### config.mk
export PLATFORM = ihp-sg13g2
export DESIGN_NAME = wwvb_modulator
export DESIGN_NICKNAME = d
export VERILOG_FILES = /design/src/rtl/wwvb_pkg.sv /design/src/rtl/wwvb_marker_check.sv /design/src/rtl/wwvb_modulator.sv
export SDC_FILE = /design/constraint.sdc
export NUM_CORES = 1
export LEC_CHECK = 0
export BUFFER_PORTS_ARGS = -buffer_cell sg13g2_buf_2
export CORE_AREA = 22 22 85 88
export DETAILED_ROUTE_END_ITERATION = 8
export DIE_AREA = 0 0 107 110
export PLACE_DENSITY = 0.72
export SYNTH_ARGS = -nofsm -noshare
export SYNTH_HDL_FRONTEND = slang
export SYNTH_SLANG_ARGS = --single-unit
### constraint.sdc
create_clock -name clk -period 1.22 [get_ports clk]
set_input_delay 0.244 -clock clk [delete_from_list [all_inputs] [get_ports clk]]
set_output_delay 0.244 -clock clk [all_outputs]
set_load 0.02 [all_outputs]
### src/rtl/wwvb_pkg.sv
// rtl/wwvb_pkg.sv - shared cell encoding, modulator states and marker positions
package wwvb_pkg;

  typedef enum logic [1:0] {
    CELL_ZERO = 2'b00,
    CELL_ONE  = 2'b01,
    CELL_REF  = 2'b10
  } t_cell_value;

  typedef enum logic [1:0] {
    IDLE = 2'd0,
    LOW  = 2'd1,
    HIGH = 2'd2
  } t_mod_state;

  localparam int N_MARKERS = 7;
  localparam logic [5:0] MARKER_POS [N_MARKERS] = '{6'd0, 6'd9, 6'd19, 6'd29, 6'd39, 6'd49, 6'd59};

  // True when the given second of the minute must carry a marker (REF) cell.
  function automatic logic is_marker_pos(input logic [5:0] sec_idx);
    logic hit;
    hit = 1'b0;
    for (int i = 0; i < N_MARKERS; i++) begin
      if (MARKER_POS[i] == sec_idx) hit = 1'b1;
    end
    return hit;
  endfunction

endpackage

### src/rtl/wwvb_marker_check.sv
// rtl/wwvb_marker_check.sv - sticky marker-position checker, built only with WWVB_MARKER_CHECK_EN
module wwvb_marker_check
  import wwvb_pkg::*;
(
  input  logic       clk,
  input  logic       reset,
  input  logic       strobe,
  input  logic [5:0] sec_idx,
  input  logic [1:0] cur_cell,
  input  logic       err_clr,
  output logic       frame_err
);

  logic cell_is_ref;
  logic mismatch;

  // An invalid cell is treated as a marker, so anything that is not ZERO/ONE counts as REF.
  assign cell_is_ref = (cur_cell != CELL_ZERO) && (cur_cell != CELL_ONE);
  assign mismatch    = strobe && (cell_is_ref != is_marker_pos(sec_idx));

  // Sticky error flag; a new mismatch beats a simultaneous clear.
  always_ff @(posedge clk) begin
    if (reset) begin
      frame_err <= 1'b0;
    end else if (mismatch) begin
      frame_err <= 1'b1;
    end else if (err_clr) begin
      frame_err <= 1'b0;
    end
  end

endmodule

### src/rtl/wwvb_modulator.sv
// rtl/wwvb_modulator.sv - WWVB envelope and gated carrier from the timeframe head cell; marker check under WWVB_MARKER_CHECK_EN
module wwvb_modulator
  import wwvb_pkg::*;
#(
  parameter int TICKS_PER_SEC = 10,
  parameter int ZERO_TICKS    = 2,
  parameter int ONE_TICKS     = 5,
  parameter int REF_TICKS     = 8
) (
  input  logic       clk,
  input  logic       reset,
  input  logic       hb_10Hz,
  input  logic       carrier_clk,
  input  logic       enable,
  input  logic [1:0] cell_in,
  input  logic       err_clr,
  output logic       advance,
  output logic       power_low,
  output logic       wwvb,
  output logic [5:0] sec_idx,
  output logic       busy,
  output logic       cell_err,
  output logic       frame_err
);

  localparam int TW = $clog2(TICKS_PER_SEC);
  localparam logic [TW-1:0] LAST_TICK = TW'(TICKS_PER_SEC - 1);

  t_mod_state    state, state_next;
  logic [TW-1:0] tick_cnt, tick_cnt_next, tick_inc;
  logic [TW-1:0] dur, dur_next;
  logic [1:0]    cur_cell, cur_cell_next;
  logic          power_low_next;
  logic          advance_next;
  logic [5:0]    sec_idx_next;
  logic          cell_err_next;
  logic          start;

  // Reduced-power length for a cell; invalid cells are sent as markers.
  function automatic logic [TW-1:0] cell_dur(input logic [1:0] c);
    case (c)
      CELL_ZERO: cell_dur = TW'(ZERO_TICKS);
      CELL_ONE:  cell_dur = TW'(ONE_TICKS);
      default:   cell_dur = TW'(REF_TICKS);
    endcase
  endfunction

  // State register.
  always_ff @(posedge clk) begin
    if (reset) begin
      state <= IDLE;
    end else begin
      state <= state_next;
    end
  end

  // Next-state decode plus the per-second datapath updates.
  always_comb begin
    state_next     = state;
    tick_cnt_next  = tick_cnt;
    dur_next       = dur;
    cur_cell_next  = cur_cell;
    power_low_next = power_low;
    advance_next   = 1'b0;
    sec_idx_next   = sec_idx;
    cell_err_next  = cell_err & ~err_clr;
    start          = 1'b0;
    tick_inc       = tick_cnt + 1'b1;

    case (state)
      IDLE: begin
        tick_cnt_next  = '0;
        power_low_next = 1'b0;
        if (hb_10Hz && enable) start = 1'b1;
      end
      LOW: begin
        if (hb_10Hz) begin
          tick_cnt_next = tick_inc;
          if (tick_inc == dur) begin
            state_next     = HIGH;
            power_low_next = 1'b0;
          end
        end
      end
      HIGH: begin
        if (hb_10Hz) begin
          if (tick_cnt == LAST_TICK) begin
            if (enable) begin
              start = 1'b1;
            end else begin
              state_next    = IDLE;
              tick_cnt_next = '0;
            end
          end else begin
            tick_cnt_next = tick_inc;
          end
        end
      end
      default: begin
        state_next     = IDLE;
        tick_cnt_next  = '0;
        power_low_next = 1'b0;
      end
    endcase

    // A second start overrides whatever the state branch decided.
    if (start) begin
      state_next     = LOW;
      tick_cnt_next  = '0;
      cur_cell_next  = cell_in;
      dur_next       = cell_dur(cell_in);
      power_low_next = 1'b1;
      advance_next   = 1'b1;
      if (state == IDLE) begin
        sec_idx_next = 6'd0;
      end else if (sec_idx == 6'd59) begin
        sec_idx_next = 6'd0;
      end else begin
        sec_idx_next = sec_idx + 6'd1;
      end
      if (cell_in == 2'b11) cell_err_next = 1'b1;
    end
  end

  // Output and datapath registers; wwvb uses the next envelope so it lines up with power_low.
  always_ff @(posedge clk) begin
    if (reset) begin
      tick_cnt  <= '0;
      dur       <= '0;
      cur_cell  <= CELL_ZERO;
      power_low <= 1'b0;
      wwvb      <= 1'b0;
      advance   <= 1'b0;
      sec_idx   <= 6'd0;
      cell_err  <= 1'b0;
    end else begin
      tick_cnt  <= tick_cnt_next;
      dur       <= dur_next;
      cur_cell  <= cur_cell_next;
      power_low <= power_low_next;
      wwvb      <= carrier_clk & ~power_low_next;
      advance   <= advance_next;
      sec_idx   <= sec_idx_next;
      cell_err  <= cell_err_next;
    end
  end

  assign busy = (state != IDLE);

`ifdef WWVB_MARKER_CHECK_EN
  // advance marks the cycle where cur_cell and sec_idx both hold the new second.
  wwvb_marker_check u_marker_check (
    .clk       (clk),
    .reset     (reset),
    .strobe    (advance),
    .sec_idx   (sec_idx),
    .cur_cell  (cur_cell),
    .err_clr   (err_clr),
    .frame_err (frame_err)
  );
`else
  assign frame_err = 1'b0;
`endif

endmodule

==> out/results.ini, run 1 <==
[synth]
synth-seq-cells = 19
syn_avg_cell_area_sq_um = 15.26
syn_area_sq_um = 2014
ys.warnings.count = 1
syn-instance-count = 132
ys.flop_type = dfrbpq_1
yosysSeqAreaShare = 0.4622
ys_types = 29

[setup_path]
crit_path_end_kind = flop
path_max_fanout = 8
start_kind = flop
worstPathArrival_ns = 1.21
reg2regPathDepth = 5
critical_path_required_ns = 1.29
rr_startpoint = tick_cnt[2]
reg2reg_to = wwvb
critPathKind = flop to flop
rrSetupSlack_ns = 0.08

[floorplan]
coreArea_sq_um = 4041
die_h_um = 110
taps = 0
io_pins = 20
rows = 17
fp.dieW_um = 107
initial_core_util = 0.4984
dieArea_sq_um = 11770

[timing]
fin_crit_sh = 0.9350
fin_skew_ns = 0.01013
finalCriticalPeriod_ns = 1.141
setup_violations = 0
worst_pin_slew_ns = 0.2361
setup_tns_ns = 0
rsz0062_at_grt = no
drv_slew = 0
max_freq_ghz = 0.8767
hold_violations = 0
maxSlewHeadroom = 0.9058
drv_fanout = 0

[grt]
grt_use_total = 0.04744
grt_antenna_before_repair = 0
grt_max_degree = 9
grt_pass1_vias = 1010
grt_pass1_wl_um = 5997
overflow = 0

[final_layout]
layout_commonest_cell = buf_2
nNetsFinal = 186
fin_cells = 177
seq_area_sq_um = 934.4
multi_input_area_sq_um = 978.0
area_growth_pct = 17.84
n_antenna_cell = 0
fillers = 243
final_cell_mix = buf_2, tiehi, a21oi_1, dfrbpq_1, nor2_1
post-route-util = 0.5873
layout-drive-gt1-share = 0.1808

[drt]
wl_per_cell_um = 20.55
metal4_length_um = 88
first_pass_iters = 4
ant_nets = 0
drc_errors = 0
via_count = 1007
drtIter0Drc = 54
wl_metal3_um = 1442
wirelength_um = 3638
drt-metal2-wl_um = 2100
via_per_inst = 5.689

[flow_run]
timing.max_cap.violations = 0

[hold_path]
min_to = wwvb
hold_path_depth = 2
hold_class = input port to flop
min-delay-start = carrier_clk

[cts]
cts.htree.levels = 2
clock_path_buffers = 2
cts_hold_buf = 0
clk_pin_slew_ns = 0.06
insertion_delay_ns = 0.19
cts_sinks = 19
root_buffer = buf_2
cts_tree = done
cts_made_buffers = 5

[power]
powerDensity_nw_per_um2 = 494.8
leakage_nw = 109.8
peakVddDrop_mv = 4.449

[place]
place_inst = 169
place_congestion = 0.4929
place.port_buffers = 18
dpl.hpwl_um = 2863

[status]
run_status = finished, final reports clean

-- synth_stat cells (all sizes together), types with 2 or more instances --
master / n / area, sq um
a21oi: 19 / 177.8
o21ai: 11 / 99.79
nand2b: 8 / 72.58
nand2: 8 / 58.06
nor2: 13 / 94.35
dfrbpq: 19 / 930.8
xnor2: 3 / 43.55
buf: 4 / 52.62
nor4: 2 / 21.77
a21o: 4 / 50.80
and3: 3 / 38.10
and2: 3 / 27.22
inv: 8 / 43.55
nand3: 5 / 45.36
nor2b: 4 / 39.92
nand3b: 5 / 63.50
nand4: 5 / 54.43
-- critical path, cell delays in order, from the launching register on --
cell and delay [ns]:
dfrbpq_1 0.28, nand3_1 0.18, xnor2_1 0.16, and3_1 0.15, a21o_1 0.12, and3_1 0.12
-- final cells by class --
type                    count  share of cell area
flip-flops and latches     19              0.3937
inverters                   8             0.01835
clock inverters             1            0.002294
tie cells                  20             0.06116
multi-input cells          99              0.4121
clock buffers               5             0.01911
repair buffers             25             0.09327
-- sequential cells by signal, indices dropped and copies added (netlist names) --
name and cells:
tick_cnt 4, cell_err 1, power_low 1, wwvb 1, advance 1, state 2, dur 3, sec_idx 6
-- how the worst max path moves through the flow --
stage,startpoint,to,depth (start not counted)
after floorplan,tick_cnt[1],wwvb,5
after global placement,tick_cnt[1],wwvb,5
after detailed placement,hb_10Hz,sec_idx[5],6
after CTS,tick_cnt[1],wwvb,5
after global routing,state[0],sec_idx[5],6
final,tick_cnt[2],wwvb,5
-- what timing repair did --
action / in CTS / in global routing
resized for setup: 0 / 3
hold endpoints to repair: 0 / 0
setup endpoints to repair: 0 / 5
setup buffers: 0 / 2
-- kinds of logic after synthesis --
group	share of synthesized area
simple gates	0.2757
compound gates	0.1757
flops	0.4622
buf+inv	0.04775
xor+xnor	0.02162
other cells	0.007207
mux	0.009910
-- per-stage QoR --
step | hold WS (ns) | setup slack, ns | area (sq um) | power, mW
5_1_grt | 0.2023 | 0.0004461 | 2373 | 1.208
2_1_floorplan | 0.2813 | 0.2067 | 2145 | 0.9391
3_5_place_dp | 0.2965 | 0.07382 | 2299 | 0.9685
4_1_cts | 0.2108 | 0.03760 | 2350 | 1.175
6_report | 0.2157 | 0.07933 | 2373 | 1.174
3_3_place_gp | 0.2882 | 0.06236 | 2299 | 0.9666
-- where the power goes --
part | internal (mW) | switching [mW]
Combinational | 0.0357 | 0.0588
Sequential | 0.854 | 0.00745
Clock | 0.0840 | 0.134
-- layer usage --
metal | vias up | part of all wire | track usage
Metal3 | 22 | 0.40 | 0.06783
Metal2 | 442 | 0.58 | 0.1275
Metal4 | 2 | 0.024 | 0.001225
Metal1 | 541 | - | -
Metal5 | - | 0.0016 | 0
(Power assumes the default switching activity.)
==> run 2, diff against run 1 <==
- GPL_TIMING_DRIVEN: default -> 0
- PLACE_DENSITY: 0.72 -> 0.75
==> out/results.ini, run 2 (synthesis gave the netlist of run 1 again) <==
[final_layout]
largest_register = sec_idx  ; unchanged
area_growth_pct = 21.44  ; was 17.84%
layout-drive-gt1-share = 0.1902  ; was 0.1808
fillers = 224  ; was 243
post-route-util = 0.6053  ; was 0.5873
nNetsFinal = 193  ; was 186
n_antenna_cell = 0  ; unchanged
reg_top3 = sec_idx (6), tick_cnt (4), dur (3)  ; unchanged
largest_register_ffs = 6  ; unchanged
layout_commonest_cell = buf_2  ; unchanged
fin_cells = 184  ; was 177
final_cell_mix = buf_2, tiehi, a21oi_1, dfrbpq_1, nor2_1  ; unchanged

[setup_path]
critical_path_required_ns = 1.30  ; was 1.29 ns
rr_startpoint = tick_cnt[2]  ; unchanged
reg2reg_to = wwvb  ; unchanged
path_max_fanout = 6  ; was 8
critPathKind = flop to flop  ; unchanged
reg2regPathDepth = 6  ; was 5
worstPathArrival_ns = 1.24  ; was 1.21 ns
rrSetupSlack_ns = 0.06  ; was 0.08 ns
crit_path_end_kind = flop  ; unchanged
start_kind = flop  ; unchanged

[floorplan]
dieArea_sq_um = 11770  ; unchanged
die_h_um = 110  ; unchanged
fp.dieW_um = 107  ; unchanged
coreArea_sq_um = 4041  ; unchanged
taps = 0  ; unchanged
rows = 17  ; unchanged
initial_core_util = 0.4984  ; unchanged
io_pins = 20  ; unchanged

[place]
dpl.hpwl_um = 3048  ; was 2863 um
place_inst = 170  ; was 169
place.port_buffers = 18  ; unchanged
place_congestion = 0.4965  ; was 0.4929

[hold_path]
hold_class = input port to flop  ; unchanged
hold_path_depth = 2  ; unchanged
min-delay-start = carrier_clk  ; unchanged
min_to = wwvb  ; unchanged

[cts]
clock_path_buffers = 2  ; unchanged
cts.htree.levels = 2  ; unchanged
insertion_delay_ns = 0.20  ; was 0.19 ns
cts_tree = done  ; unchanged
cts_hold_buf = 0  ; unchanged
cts_sinks = 19  ; unchanged
cts_made_buffers = 5  ; unchanged
clk_pin_slew_ns = 0.06  ; about the same
root_buffer = buf_2  ; unchanged

[grt]
grt_max_degree = 9  ; unchanged
grt_antenna_before_repair = 0  ; unchanged
grt_pass1_wl_um = 6408  ; was 5997 um
grt_pass1_vias = 1054  ; was 1010
grt_use_total = 0.05059  ; was 0.04744
overflow = 0  ; unchanged

[timing]
drv_slew = 0  ; unchanged
setup_violations = 0  ; unchanged
fin_skew_ns = 0.01305  ; was 0.01013 ns
maxSlewHeadroom = 0.9104  ; was 0.9058
worst_pin_slew_ns = 0.2247  ; was 0.2361 ns
max_freq_ghz = 0.8641  ; was 0.8767 GHz
fin_crit_sh = 0.9486  ; was 0.9350
drv_fanout = 0  ; unchanged
hold_violations = 0  ; unchanged
finalCriticalPeriod_ns = 1.157  ; was 1.141 ns

[drt]
first_pass_iters = 4  ; unchanged
via_count = 1094  ; was 1007
wirelength_um = 4062  ; was 3638 um
drtIter0Drc = 112  ; was 54
drc_errors = 0  ; unchanged
ant_nets = 0  ; unchanged
wl_per_cell_um = 22.08  ; was 20.55 um
via_per_inst = 5.946  ; was 5.689

[power]
netSwitchingFraction = 0.1796  ; was 0.1704
pwr-share-seq = 0.721  ; was 0.734
powerDensity_nw_per_um2 = 488.2  ; was 494.8 nW/um^2
combinationalPowerShare = 0.088  ; was 0.080
p_sw_uw = 214.4  ; was 200.1 uW
power_frac_clock = 0.191  ; was 0.186
p_int_uw = 979.6  ; was 974.1 uW
peakVddDrop_mv = 4.463  ; was 4.449 mV
leakage_nw = 108.2  ; was 109.8 nW

[status]
run_status = finished, final reports clean  ; unchanged

[flow_run]
timing.max_cap.violations = 0  ; unchanged

[run 2: cell count changes in the layout (fill, tap and decap cells not counted), sizes merged]
| cell | delta |
|---|---|
| buf | +7 |
[run 2: metal layers]
metal,wire length (um),global-route usage
Metal5,0,0
Metal4,221,0.001225
Metal3,1555,0.07134
Metal2,2286,0.1373
[run 2: through the flow]
stage	instance area, sq um	setup TNS [ns]	setup WS, ns	total power [mW]	hold WS (ns)
global route	2446	-0.01539	-0.01539	1.233	0.1951
finish	2446	0	0.06267	1.194	0.2091
detailed placement	2322	-0.4512	-0.1160	0.9744	0.2905
CTS	2380	0	0.004952	1.199	0.2049
floorplan	2145	0	0.2067	0.9391	0.2813
global placement	2308	0	0.04361	0.9696	0.2882
[run 2: how the worst max path moves through the flow]
stage                     start         end  cells past startpoint
global route        tick_cnt[2]        wwvb                      6
detailed placement      hb_10Hz  sec_idx[3]                      8
finish              tick_cnt[2]        wwvb                      6
global placement    tick_cnt[1]        wwvb                      5
floorplan           tick_cnt[1]        wwvb                      5
CTS                 tick_cnt[3]  sec_idx[3]                      8
[run 2: repair_timing]
action,in CTS,in global routing
gates cloned,0,0
setup buffers,0,8
pin swaps,0,4
gates resized for setup,4,2
setup endpoints to repair,7,6
endpoints found under the hold margin,0,0
[run 2: critical path: stages, from the launching register on]
cell,delay [ns]
dfrbpq_2,0.23
buf_1,0.11
nor2b_1,0.12
a22oi_1,0.09
o21ai_1,0.18
a21o_1,0.18
and3_1,0.13
[run 2: area by class of cell]
class	instances	area, sq um	area share
multi-input combinational	99	972.5	0.3976
sequential	19	938.0	0.3835
timing repair buffer	28	243.1	0.09941
tie	20	145.2	0.05935
buffer	4	52.62	0.02151
clock buffer	5	45.36	0.01855
inverter	8	43.55	0.01780
clock inverter	1	5.443	0.002226
[run 2: power by group through the flow]
| stage | clock network (mW) | registers, mW | logic (mW) |
|---|---|---|---|
| after floorplan | 0 | 0.877 | 0.0618 |
| after global placement | 0 | 0.875 | 0.0949 |
| after detailed placement | 0 | 0.876 | 0.0989 |
| after CTS | 0.239 | 0.860 | 0.100 |
| after global routing | 0.258 | 0.860 | 0.116 |
| final | 0.229 | 0.861 | 0.105 |
==> run 3, diff against run 2 <==
- SYNTH_HIERARCHICAL: default -> 1
- TNS_END_PERCENT: default -> 5
==> out/results.ini, run 3 <==
[timing]
max_freq_ghz = 0.8484  ; was 0.8641 GHz
fin_skew_ns = 0.01310  ; was 0.01305 ns
hold_violations = 0  ; unchanged
rsz0062_at_grt = yes
setup_violations = 0  ; unchanged
worst_pin_slew_ns = 0.2258  ; was 0.2247 ns
finalCriticalPeriod_ns = 1.179  ; was 1.157 ns
maxSlewHeadroom = 0.9099  ; was 0.9104
drv_fanout = 0  ; unchanged
drv_slew = 0  ; unchanged
fin_crit_sh = 0.9662  ; was 0.9486
whs_ns = 0.2121  ; was 0.2091 ns

[place]
post_dp_cell_area_sq_um = 2322  ; unchanged
place_congestion = 0.4965  ; unchanged
place.port_buffers = 18  ; unchanged
dpl.hpwl_um = 3048  ; unchanged
place_inst = 170  ; unchanged

[drt]
wl_per_cell_um = 22.01  ; was 22.08 um
via_per_inst = 5.989  ; was 5.946
via_count = 1096  ; was 1094
first_pass_iters = 4  ; unchanged
drtIter0Drc = 90  ; was 112
ant_nets = 0  ; unchanged
drc_errors = 0  ; unchanged
wirelength_um = 4027  ; was 4062 um

[grt]
grt_antenna_before_repair = 0  ; unchanged
overflow = 0  ; unchanged
grt_pass1_vias = 1054  ; unchanged
grt_max_degree = 9  ; unchanged
grt_pass1_wl_um = 6408  ; unchanged
grt_use_total = 0.05059  ; unchanged

[power]
p_sw_uw = 213.4  ; was 214.4 uW
netSwitchingFraction = 0.1790  ; was 0.1796
power_frac_clock = 0.191  ; about the same
peakVddDrop_mv = 4.463  ; about the same
pwr-share-seq = 0.722  ; was 0.721
leakage_nw = 108.4  ; was 108.2 nW
powerDensity_nw_per_um2 = 490.0  ; was 488.2 nW/um^2
combinationalPowerShare = 0.087  ; was 0.088
p_int_uw = 978.8  ; was 979.6 uW

[synth]
synthTopCellsByCount = dfrbpq_1, a21oi_1, nor2_1  ; unchanged
synth_top_area_cell = dfrbpq_1  ; unchanged
yosysSeqAreaShare = 0.4622  ; unchanged
syn_area_sq_um = 2014  ; unchanged
syn-instance-count = 132  ; unchanged
synth_top_area_frac = 0.4622  ; unchanged
ys.flop_type = dfrbpq_1  ; unchanged
ys.warnings.count = 3  ; was 1
yosysMostFrequentCell = dfrbpq_1  ; unchanged
syn_avg_cell_area_sq_um = 15.26  ; unchanged
synth_area_leaders = dfrbpq_1, a21oi_1, o21ai_1, nor2_1, nand2b_1  ; unchanged
synth-seq-cells = 19  ; unchanged
ys_types = 29  ; unchanged

[final_layout]
final_cell_area_sq_um = 2433  ; was 2446 sq um
largest_register = sec_idx  ; unchanged
layout-drive-gt1-share = 0.1913  ; was 0.1902
final_cell_mix = buf_2, tiehi, a21oi_1, dfrbpq_1, nor2_1  ; unchanged
layout_commonest_cell = buf_2  ; unchanged
area_growth_pct = 20.81  ; was 21.44%
largest_register_ffs = 6  ; unchanged
fin_cells = 183  ; was 184
n_antenna_cell = 0  ; unchanged
nNetsFinal = 192  ; was 193
reg_top3 = sec_idx (6), tick_cnt (4), dur (3)  ; unchanged

[cts]
cts_hold_buf = 0  ; unchanged
cts_made_buffers = 5  ; unchanged
root_buffer = buf_2  ; unchanged
cts_sinks = 19  ; unchanged
cts.htree.levels = 2  ; unchanged
insertion_delay_ns = 0.20  ; about the same
clk_pin_slew_ns = 0.05  ; was 0.06 ns
cts_tree = done  ; unchanged
clock_path_buffers = 2  ; unchanged

[setup_path]
start_kind = flop  ; unchanged
critPathMaxStageDelay_ns = 0.24  ; was 0.23 ns
path_max_fanout = 8  ; was 6
crit_path_end_kind = flop  ; unchanged
critPathMostFrequentCell = and3_1
worstPathArrival_ns = 1.25  ; was 1.24 ns
critPathKind = flop to flop  ; unchanged
cp_cell_sequence = nand3_1 > xnor2_1 > and3_1 > a21o_1 > and3_1  ; was buf_1 > nor2b_1 > a22oi_1 > o21ai_1 > a21o_1 > and3_1
critPathSlowestCell = dfrbpq_2  ; unchanged
critical_path_required_ns = 1.30  ; about the same

[floorplan]
rows = 17  ; unchanged
fp.dieW_um = 107  ; unchanged
die_h_um = 110  ; unchanged
initial_core_util = 0.4984  ; unchanged
io_pins = 20  ; unchanged
coreArea_sq_um = 4041  ; unchanged
dieArea_sq_um = 11770  ; unchanged
taps = 0  ; unchanged

[hold_path]
hold_class = input port to flop  ; unchanged

[status]
run_status = finished, final reports clean  ; unchanged

[flow_run]
timing.max_cap.violations = 0  ; unchanged

==> run 3: cell counts after synthesis <==
No cell type changed its count.
==> run 3: worst paths after layout <==
kind                    to  slack, ns  cells after the start         from
setup / recovery      wwvb       0.04                      5  tick_cnt[1]
hold / removal        wwvb       0.21                      2  carrier_clk
setup reg to reg      wwvb       0.04                      5  tick_cnt[1]
hold reg to reg   cell_err       0.30                      2     cell_err
==> run 3: cells by family (layout without fill, tap and decap cells) <==
group / after synthesis / after routing / share of synthesized area
simple gates: 59 / 59 / 0.2757
compound gates: 36 / 36 / 0.1757
flops: 19 / 19 / 0.4622
buf+inv: 12 / 45 / 0.04775
xor+xnor: 3 / 3 / 0.02162
other cells: 2 / 20 / 0.007207
mux: 1 / 1 / 0.009910
==> run 3: layout make-up <==
class	instances	area (sq um)
repair buffers	27	230.4
inverters	8	43.55
flip-flops and latches	19	938.0
clock inverters	1	5.443
multi-input cells	99	972.5
fillers	227	1608
tie cells	20	145.2
plain buffers	4	52.62
clock buffers	5	45.36
==> run 3: per-layer routing <==
layer	track usage	wire length [um]
Metal4	0.001225	216
Metal3	0.07134	1556
Metal5	0	15
Metal2	0.1373	2238
==> run 3: per-stage QoR <==
| stage | TNS (ns) | utilization | setup WS [ns] | power, mW |
|---|---|---|---|---|
| 6_report | 0 | 0.6022 | 0.04125 | 1.192 |
| 2_1_floorplan | 0 | - | 0.2067 | 0.9391 |
| 5_1_grt | -0.03362 | 0.6022 | -0.02792 | 1.233 |
| 3_3_place_gp | 0 | 0.5712 | 0.04361 | 0.9696 |
| 3_5_place_dp | -0.4512 | 0.5748 | -0.1160 | 0.9744 |
| 4_1_cts | 0 | 0.5891 | 0.004952 | 1.199 |
==> run 3: timing repair <==
| action | CTS | global route |
|---|---|---|
| gates resized for setup | 4 | 1 |
| pin swaps | 0 | 2 |
| endpoints found under the setup margin | 7 | 6 |
| setup buffers | 0 | 7 |
==> run 3: power by group through the flow <==
| stage | sequential (mW) | combinational, mW | clock, mW |
|---|---|---|---|
| 6_report | 0.861 | 0.104 | 0.228 |
| 5_1_grt | 0.860 | 0.115 | 0.258 |
| 4_1_cts | 0.860 | 0.100 | 0.239 |
| 3_5_place_dp | 0.876 | 0.0989 | 0 |
| 3_3_place_gp | 0.875 | 0.0949 | 0 |
| 2_1_floorplan | 0.877 | 0.0618 | 0 |
==> run 3: critical path: cells and delay by family, from the launching register on <==
| family | cells | cell delay [ns] |
|---|---|---|
| simple gates | 3 | 0.49 |
| flops | 1 | 0.24 |
| xor+xnor | 1 | 0.20 |
| compound gates | 1 | 0.13 |
